[src/rtl/hmc7044_spi_cfg.sv]
// hmc7044_spi_cfg
// Walks a table of REG_NUM 24-bit write words and sends each one to the
// HMC7044 as a single SPI mode-0 write frame. SCLK is derived from clk with
// a half-period of DIV_HALF cycles. busy covers the whole pass, and done
// pulses once when the last frame's inter-frame gap has elapsed.
module hmc7044_spi_cfg #(
    parameter int DIV_HALF = 4,
    parameter int REG_NUM  = 8,
    parameter int IDX_W    = 8,
    parameter int CS_GAP   = 8
) (
    input  logic             clk,
    input  logic             rst_n,
    input  logic             start,
    output logic [IDX_W-1:0] cfg_idx,
    input  logic [23:0]      cfg_data,
    output logic             spi_csn,
    output logic             spi_sclk,
    output logic             spi_sdio,
    output logic             busy,
    output logic             done
);

    // One shared counter times CS setup, SCLK half-periods, CS hold and the gap,
    // so it must reach the larger of DIV_HALF-1 and CS_GAP-1.
    localparam int CNT_MAX = (DIV_HALF > CS_GAP) ? DIV_HALF : CS_GAP;
    localparam int CNT_W   = $clog2(CNT_MAX + 1);

    localparam logic [2:0] S_IDLE     = 3'd0;
    localparam logic [2:0] S_LOAD     = 3'd1;
    localparam logic [2:0] S_CS_SETUP = 3'd2;
    localparam logic [2:0] S_SHIFT    = 3'd3;
    localparam logic [2:0] S_CS_HOLD  = 3'd4;
    localparam logic [2:0] S_GAP      = 3'd5;

    logic [2:0]       state_reg,   state_next;
    logic [CNT_W-1:0] cnt_reg,     cnt_next;
    logic [4:0]       bit_cnt_reg, bit_cnt_next;
    // Bit 23 goes straight to spi_sdio in LOAD, so only the remaining 23 bits
    // need to be held for shifting.
    logic [22:0]      shreg_reg,   shreg_next;
    logic [IDX_W-1:0] idx_reg,     idx_next;
    logic             csn_reg,     csn_next;
    logic             sclk_reg,    sclk_next;
    logic             sdio_reg,    sdio_next;
    logic             busy_reg,    busy_next;
    logic             done_reg,    done_next;

    logic half_wrap;
    logic gap_wrap;
    logic last_idx;

    assign half_wrap = (cnt_reg == CNT_W'(DIV_HALF - 1));
    assign gap_wrap  = (cnt_reg == CNT_W'(CS_GAP - 1));
    assign last_idx  = (idx_reg == IDX_W'(REG_NUM - 1));

    // Next-state and next-output logic for the configuration sequencer.
    always_comb begin
        state_next   = state_reg;
        cnt_next     = cnt_reg;
        bit_cnt_next = bit_cnt_reg;
        shreg_next   = shreg_reg;
        idx_next     = idx_reg;
        csn_next     = csn_reg;
        sclk_next    = sclk_reg;
        sdio_next    = sdio_reg;
        busy_next    = busy_reg;
        done_next    = 1'b0;

        case (state_reg)
            S_IDLE: begin
                if (start) begin
                    idx_next   = '0;
                    busy_next  = 1'b1;
                    state_next = S_LOAD;
                end
            end

            S_LOAD: begin
                shreg_next   = cfg_data[22:0];
                bit_cnt_next = 5'd24;
                sdio_next    = cfg_data[23];
                csn_next     = 1'b0;
                cnt_next     = '0;
                state_next   = S_CS_SETUP;
            end

            S_CS_SETUP: begin
                if (half_wrap) begin
                    cnt_next   = '0;
                    state_next = S_SHIFT;
                end else begin
                    cnt_next = cnt_reg + CNT_W'(1);
                end
            end

            S_SHIFT: begin
                if (half_wrap) begin
                    cnt_next  = '0;
                    sclk_next = ~sclk_reg;
                    if (!sclk_reg) begin
                        // Rising edge: the slave samples the bit now on sdio.
                        bit_cnt_next = bit_cnt_reg - 5'd1;
                    end else if (bit_cnt_reg != 5'd0) begin
                        // Falling edge: present the next bit.
                        sdio_next  = shreg_reg[22];
                        shreg_next = {shreg_reg[21:0], 1'b0};
                    end else begin
                        // 24th falling edge: frame payload complete.
                        state_next = S_CS_HOLD;
                    end
                end else begin
                    cnt_next = cnt_reg + CNT_W'(1);
                end
            end

            S_CS_HOLD: begin
                if (half_wrap) begin
                    cnt_next   = '0;
                    csn_next   = 1'b1;
                    sdio_next  = 1'b0;
                    state_next = S_GAP;
                end else begin
                    cnt_next = cnt_reg + CNT_W'(1);
                end
            end

            S_GAP: begin
                if (gap_wrap) begin
                    cnt_next = '0;
                    if (last_idx) begin
                        busy_next  = 1'b0;
                        done_next  = 1'b1;
                        state_next = S_IDLE;
                    end else begin
                        idx_next   = idx_reg + IDX_W'(1);
                        state_next = S_LOAD;
                    end
                end else begin
                    cnt_next = cnt_reg + CNT_W'(1);
                end
            end

            default: begin
                state_next = S_IDLE;
            end
        endcase
    end

    // State and output registers; reset aborts any frame in progress.
    always_ff @(posedge clk or negedge rst_n) begin
        if (!rst_n) begin
            state_reg   <= S_IDLE;
            cnt_reg     <= '0;
            bit_cnt_reg <= 5'd0;
            shreg_reg   <= '0;
            idx_reg     <= '0;
            csn_reg     <= 1'b1;
            sclk_reg    <= 1'b0;
            sdio_reg    <= 1'b0;
            busy_reg    <= 1'b0;
            done_reg    <= 1'b0;
        end else begin
            state_reg   <= state_next;
            cnt_reg     <= cnt_next;
            bit_cnt_reg <= bit_cnt_next;
            shreg_reg   <= shreg_next;
            idx_reg     <= idx_next;
            csn_reg     <= csn_next;
            sclk_reg    <= sclk_next;
            sdio_reg    <= sdio_next;
            busy_reg    <= busy_next;
            done_reg    <= done_next;
        end
    end

    assign cfg_idx  = idx_reg;
    assign spi_csn  = csn_reg;
    assign spi_sclk = sclk_reg;
    assign spi_sdio = sdio_reg;
    assign busy     = busy_reg;
    assign done     = done_reg;

endmodule

[config.mk]
export PLATFORM = ihp-sg13g2
export DESIGN_NAME = hmc7044_spi_cfg
export DESIGN_NICKNAME = d
export VERILOG_FILES = /design/src/rtl/hmc7044_spi_cfg.sv
export SDC_FILE = /design/constraint.sdc
export NUM_CORES = 1
export LEC_CHECK = 0
export ABC_AREA = 1
export BUFFER_PORTS_ARGS = -buffer_cell sg13g2_buf_4
export CAP_MARGIN = 20
export CORE_MARGIN = 20
export CORE_UTILIZATION = 33
export DETAILED_ROUTE_END_ITERATION = 10
export PLACE_DENSITY = 0.55
export SYNTH_ARGS = -nofsm -noshare
export SYNTH_HDL_FRONTEND = slang
export SYNTH_SLANG_ARGS = --single-unit
export TNS_END_PERCENT = 20
[constraint.sdc]
create_clock -name clk -period 1.3 [get_ports clk]
set_input_delay 0.325 -clock clk [delete_from_list [all_inputs] [get_ports clk]]
set_output_delay 0.325 -clock clk [all_outputs]
set_load 0.02 [all_outputs]
==> results.md, run 1 <==
- Outcome: finished clean
- TritonCTS clock tree: done
- Netlist Area Pre-Place: 0.00499 mm²
- Final Instance Area: 0.00572 mm²
- Cells taking the most area after synthesis: dfrbpq_1, nand2_1, o21ai_1, nor2_1, a21oi_1
- CP startpoint kind: register
- Lkg Pwr: 563 nW
- TNS Setup: 0 ns
- Synth Instances: 358
- Routed wire length on Metal4: 41 µm
- Post-CTS Hold Buffers: 0
- CTS Buf Count: 9
- Most common cell in the netlist: nand2_1
- Die height: 163 µm
- Min-delay worst type: input pin to asynchronous set/reset pin
- RSZ-0062 raised after global routing: false
- Final core utilization: 39.8%
- Top_reg_cell synth: dfrbpq_1
- Register area: 0.00235 mm²
- Total track usage: 4.54%
- Final net count: 453
- Longest Clk Path Bufs: 2
- Max-fanout violation count: 0
- Share of the synthesized area in the top cell type: 47.1%
- CTS H-tree depth: 3
- Post-Syn Nets: 385
- Post-Route Skew: 0.00692 ns
- Initial core utilization: 34.8%
- Metal3 WL: 4.06 mm
- Fin crit period: 1.18 ns
- WP data arrival: 1.28 ns
- Post-DP HPWL: 6.56 mm
- Fraction of layout cells with a size suffix above 1: 21.2%
- Worst-Skew Late Latency: 0.23 ns
- Vias: 2,301
- Max_slew headroom: 90.2%
- FP Rows: 31
- Final Max Slew Viols: 0
- Wl on Metal2: 4.14 mm
- Setup Buffers After CTS: 0
- Register area share after synthesis: 47.1%
- Fmax: 0.849 GHz
- Top-Level Pins: 40
- Fin crit share: 90.7%
- N_diodes: 0
- Yosys warning count: 1
- Core area: 0.0143 mm²
- Tapcells: 0
- Vias in the first global route: 2,424
- Die X: 163 µm
- Post-route ant nets: 0
- Synth cell count leaders: nand2_1, dfrbpq_1, inv_1, nor2_1, o21ai_1
- Area of the multi-input gates: 0.00212 mm²
- Hold WS: 0.296 ns
- Drt pass-1 iters: 4
- Total gr overflow: 0
- Filler cell count: 943
- DR WL/cell: 19.4 µm
- Setup violators final: 0
- CP required: 1.40 ns
- Initial antenna violation count: 0
- Synth cell types: 26
- Largest net degree at the start of global routing: 9
- Max reg flops: 23
- CP Max Fanout: 8
- First-pass GRT wire length: 13.8 mm
- Fin. Hold Viols: 0
- Pwr Density: 953 mW/mm²
- Port bufs: 39
- Worst setup EP type: register
- Post-synthesis register bit count: 48
- Total wire length: 8.24 mm
- Clock transition at path regs: 0.04 ns
- Max_cap viols: 0
- Number of vias per cell: 5.43
- Cell taking the most area after synthesis: dfrbpq_1
- Worst VDD drop: 12.1 mV
- Root buffer cell: buf_4
- # clock sinks: 48
- Measured slew at the worst slew-check pin: 0.245 ns
- Die area: 0.0266 mm²
- Post-DP Area: 0.00557 mm²
- GP Congestion: 0.511
- DRC Markers: 0
- Area delta synth->final: 14.5%
- Synthesized area per cell: 13.9 µm²
- Drt initial violations: 62
- CP Class: register to register
[cells in the final DEF, fill, tap and decap left out]
cell type  count
inv_2          1
nor2_2         2
and2_1         1
nor2_1        37
nor2b_1        5
nand2_1       86
buf_2         10
buf_8          1
xor2_1         1
dfrbpq_1      47
inv_4          2
and3_1         1
buf_1         19
nor2b_2        1
o21ai_1       34
nor3_1         5
nand3_1       16
a21oi_1       29
a22oi_1        1
xnor2_1        3
nand2_2       21
nor3_2         2
buf_4         49
dfrbpq_2       1
inv_1         45
nand4_1        1
nand2b_1       3
[power breakdown]
part           internal [mW]  switching, mW
Sequential              2.81          0.179
Combinational          0.732           1.16
Clock                  0.255          0.310
Total                   3.79           1.65
[worst max-delay path, stage by stage (launching register included)]
cell and delay (ns):
dfrbpq_1 0.21, nand2_2 0.11, nor3_2 0.13, nand2_2 0.07, o21ai_1 0.14, buf_4 0.15
buf_2 0.14, nand2_2 0.06, o21ai_1 0.04
[area by class of cell]
class                           count  share of cell area, %
Multi-Input combinational cell    249                   37.2
Inverter                           48                   4.79
Clock buffer                        9                   2.29
Timing Repair Buffer               70                   14.6
Sequential cell                    48                   41.2
[timing repair]
action,in CTS,in global routing
resized for setup,0,4
setup endpoints to repair,0,14
hold endpoints to repair,0,0
[layer usage]
metal   global-route usage, %  part of all wire (%)
Metal4                      0                  0.50
Metal3                   8.24                    49
Metal5                      0                     0
Metal2                   10.1                    50
[logic make-up (layout without fill, tap and decap cells)]
kind of cell    Yosys count  count (layout)  share of synthesized area, %
simple gates            181             181                          29.7
compound gates           64              64                          11.7
buf+inv                  61             127                          10.3
flops                    48              48                          47.1
xor+xnor                  4               4                          1.16
[through the flow]
stage / instances / setup slack, ns / power (mW)
after floorplan: 358 / 0.254 / 4.56
after global placement: 415 / 0.136 / 4.89
after detailed placement: 415 / 0.0743 / 4.91
after CTS: 424 / 0.0576 / 5.48
after global routing: 424 / 0.000256 / 5.84
final: 424 / 0.121 / 5.44
[path summary, 6_finish.rpt]
path | from | endpoint | slack [ns] | depth (start not counted)
max | cnt_reg[0] | shreg_reg[21] | 0.12 | 8
min reg2reg | busy | busy | 0.30 | 2
max in group asynchronous | rst_n | busy | 0.62 | 3
max reg2reg | cnt_reg[0] | shreg_reg[21] | 0.12 | 8
min in group clk | busy | busy | 0.30 | 2
min | rst_n | shreg_reg[22] | 0.30 | 1
Power figures use the tool's default switching activity.
==> run 2, diff against run 1 <==
--- a/config.mk
+++ b/config.mk
@@ -5,7 +5,7 @@
 export SDC_FILE = /design/constraint.sdc
 export NUM_CORES = 1
 export LEC_CHECK = 0
-export ABC_AREA = 1
+export ABC_AREA = 0
 export BUFFER_PORTS_ARGS = -buffer_cell sg13g2_buf_4
 export CAP_MARGIN = 20
 export CORE_MARGIN = 20
==> run 2 against run 1 <==
Design area shrank 3.6%. Synthesized cell count shrank 30%. Maximum frequency shrank 0.48%. Hold slack lost 0.0087 ns. Sequential power shrank 2%. Non-clock buffer count shrank 3. Area after synthesis shrank 4.6%. Utilization shrank 0.49 points. First-iteration DRC count grew 34%. Via count shrank 16%. Flip-flop and latch count is the same. Critical path depth shrank 4. Largest cell class unchanged.
==> results.md, run 2 <==
- Outcome: finished clean
- Worst setup EP type: register
- CTS H-tree depth: 3
- Top_reg_cell synth: dfrbpq_1
- Total wire length: 8.14 mm
- Drt pass-1 iters: 4
- Drt initial violations: 83
- Int Pwr: 4.01 mW
- Synth Instances: 249
- Pwr Density: 954 mW/mm²
- Worst Hold Depth: 2
- Cells taking the most area after synthesis: dfrbpq_1, mux2_1, nor2_1, a21oi_1, a221oi_1
- Vias in the first global route: 2,134
- Initial antenna violation count: 0
- Tapcells: 0
- Final Max Slew Viols: 0
- Post-synthesis register bit count: 48
- Fin. Hold Viols: 0
- CP startpoint kind: register
- Share of the synthesized area in the top cell type: 49.4%
- WHS Endpoint: spi_csn
- DRC Markers: 0
- TNS Setup: 0 ns
- Sw Share: 23.8%
- Register area share after synthesis: 49.4%
- DP Cell Count: 302
- Reg2Reg Launch Point: state_reg[0]
- RR Endpoint: cfg_idx[7]
- Measured slew at the worst slew-check pin: 0.332 ns
- Die height: 160 µm
- CP Class: register to register
- FP Rows: 31
- Post-synthesis mux area share: 19.1%
- Most common cell in the netlist: mux2_1
- Fin crit share: 91.1%
- Max reg flops: 23
- Die X: 160 µm
- Worst VDD drop: 14.2 mV
- Lkg Pwr: 559 nW
- RSZ-0062 raised after global routing: false
- DR WL/cell: 26.2 µm
- Area of the multi-input gates: 0.00216 mm²
- Initial core utilization: 34.0%
- Max_cap viols: 0
- Worst-Skew Late Latency: 0.23 ns
- Most common cell after layout, fill and taps aside: mux2_1
- Synthesized area per cell: 19.1 µm²
- Fraction of layout cells with a size suffix above 1: 20.9%
- Synth cell count leaders: mux2_1, dfrbpq_1, nor2_1, a21oi_1, inv_1
- Clock power frac: 10.9%
- R2r worst-path depth: 4
- CP Max Fanout: 8
- Internal reg-to-reg setup slack: 0.12 ns
- Root buffer cell: buf_4
- Die area: 0.0256 mm²
- First-pass GRT wire length: 13.2 mm
- Sequential share of power: 55.9%
- Finished Layout Cells: 311
- Most frequent cells in the layout: mux2_1, dfrbpq_1, buf_4
- Combinational Power Share: 33.2%
- Max_slew headroom: 86.7%
- Post-route ant nets: 0
- Yosys warning count: 1
- Largest family of logic cells by synthesized area: multiplexers
- Clock transition at path regs: 0.05 ns
- CTS Buf Count: 9
- Area share of and/or/nand/nor cells after synthesis: 17.5%
- Post-CTS Hold Buffers: 0
- Top-Level Pins: 40
- Number of vias per cell: 6.25
- Largest net degree at the start of global routing: 9
- HP Start: spi_csn
- Vias: 1,943
- Max stage delay cell, worst path: or4_1
- Compound-gate portion of the synthesized area: 8.00%
- Post-Syn Nets: 276
- # clock sinks: 48
- Post-cts resize count: 0
- N_diodes: 0
- Area delta synth->final: 15.8%
- Max-fanout violation count: 0
- WP data arrival: 1.28 ns
- Worst slack at placement: 0.114 ns
- Final setup margin: 0.116 ns
- Core area: 0.0140 mm²
- Longest Clk Path Bufs: 2
- Crit-path cells: nand3b_1 -> or4_1 -> or3_1 -> a21oi_1
- GP Congestion: 0.462
- Register area: 0.00235 mm²
- Switch Pwr: 1.25 mW
- Post-DP HPWL: 6.30 mm
- Cell taking the most area after synthesis: dfrbpq_1
- Setup Buffers After CTS: 0
- Post-synthesis xor/xnor area fraction: 0.915%
- Fin crit period: 1.18 ns
- Setup violators final: 0
- Final net count: 340
- Netlist Area Pre-Place: 0.00476 mm²
- Total gr overflow: 0
- CP required: 1.40 ns
- Total track usage: 4.44%
- Min-delay worst type: register to register
- TritonCTS clock tree: done
- Port bufs: 39
- Post-Route Skew: 0.00734 ns
- CP max stage delay: 0.33 ns
- Fmax: 0.844 GHz
- Synth cell types: 32
- Final core utilization: 39.4%
- Filler cell count: 880
## run 2: cell types whose count changed after synthesis, moves of 7 or more
| cell | change |
|---|---|
| a21oi_1 | -15 |
| a221oi_1 | +7 |
| and2_1 | +7 |
| inv_1 | -31 |
| mux2_1 | +50 |
| nand2_1 | -78 |
| nand2_2 | -21 |
| nand3_1 | -12 |
| nor2_1 | -19 |
| o21ai_1 | -24 |
## run 2: kinds of logic (layout without fill, tap and decap cells)
group,Yosys count,count (layout)
XOR/XNOR,3,3
AO/OA/AOI/OAI,36,36
multiplexers,50,50
buffers and inverters,28,90
AND/OR/NAND/NOR,84,84
flip-flops,48,48
## run 2: critical path, delay by kind of cell (launching register included)
family             cells  cell delay (ns)
AOI/OAI and AO/OA      1             0.08
DFF                    1             0.28
and+or+nand+nor        3             0.69
## run 2: worst max-delay path by stage
stage	endpoint	start	slack (ns)
4_1_cts	shreg_reg[17]	cnt_reg[0]	0.09
6_report	cfg_idx[7]	state_reg[0]	0.12
3_3_place_gp	cfg_idx[3]	state_reg[0]	0.08
3_5_place_dp	shreg_reg[21]	cnt_reg[0]	0.11
2_1_floorplan	shreg_reg[22]	state_reg[2]	0.23
5_1_grt	shreg_reg[2]	cnt_reg[0]	0.006
## run 2: metrics by stage
step | area [µm²] | power, mW | hold slack [ns]
after floorplan | 4760 | 4.34 | 0.261
after global placement | 5380 | 4.71 | 0.271
after detailed placement | 5380 | 4.71 | 0.276
after CTS | 5510 | 5.31 | 0.290
after global routing | 5510 | 5.53 | 0.288
final | 5510 | 5.26 | 0.287
## run 2: final cells by class
| class | instances | share of cell area (%) |
|---|---|---|
| clock buffers | 9 | 2.37 |
| multi-input cells | 173 | 39.3 |
| inverters | 14 | 1.38 |
| flip-flops and latches | 48 | 42.7 |
| repair buffers | 67 | 14.3 |
## run 2: power by group through the flow
stage                     combinational (mW)  clock, mW  sequential (mW)
after floorplan                         1.42          0             2.92
after global placement                  1.74          0             2.97
after detailed placement                1.74          0             2.97
after CTS                               1.76      0.601             2.94
after global routing                    1.90      0.651             2.98
final                                   1.74      0.575             2.94
## run 2: per-layer routing
metal | wire (µm) | GRT usage [%] | vias up
Metal2 | 4440 | 11.3 | 878
Metal1 | - | - | 1051
Metal5 | 0 | 0 | -
Metal3 | 3620 | 6.89 | 14
Metal4 | 76 | 0.106 | 0
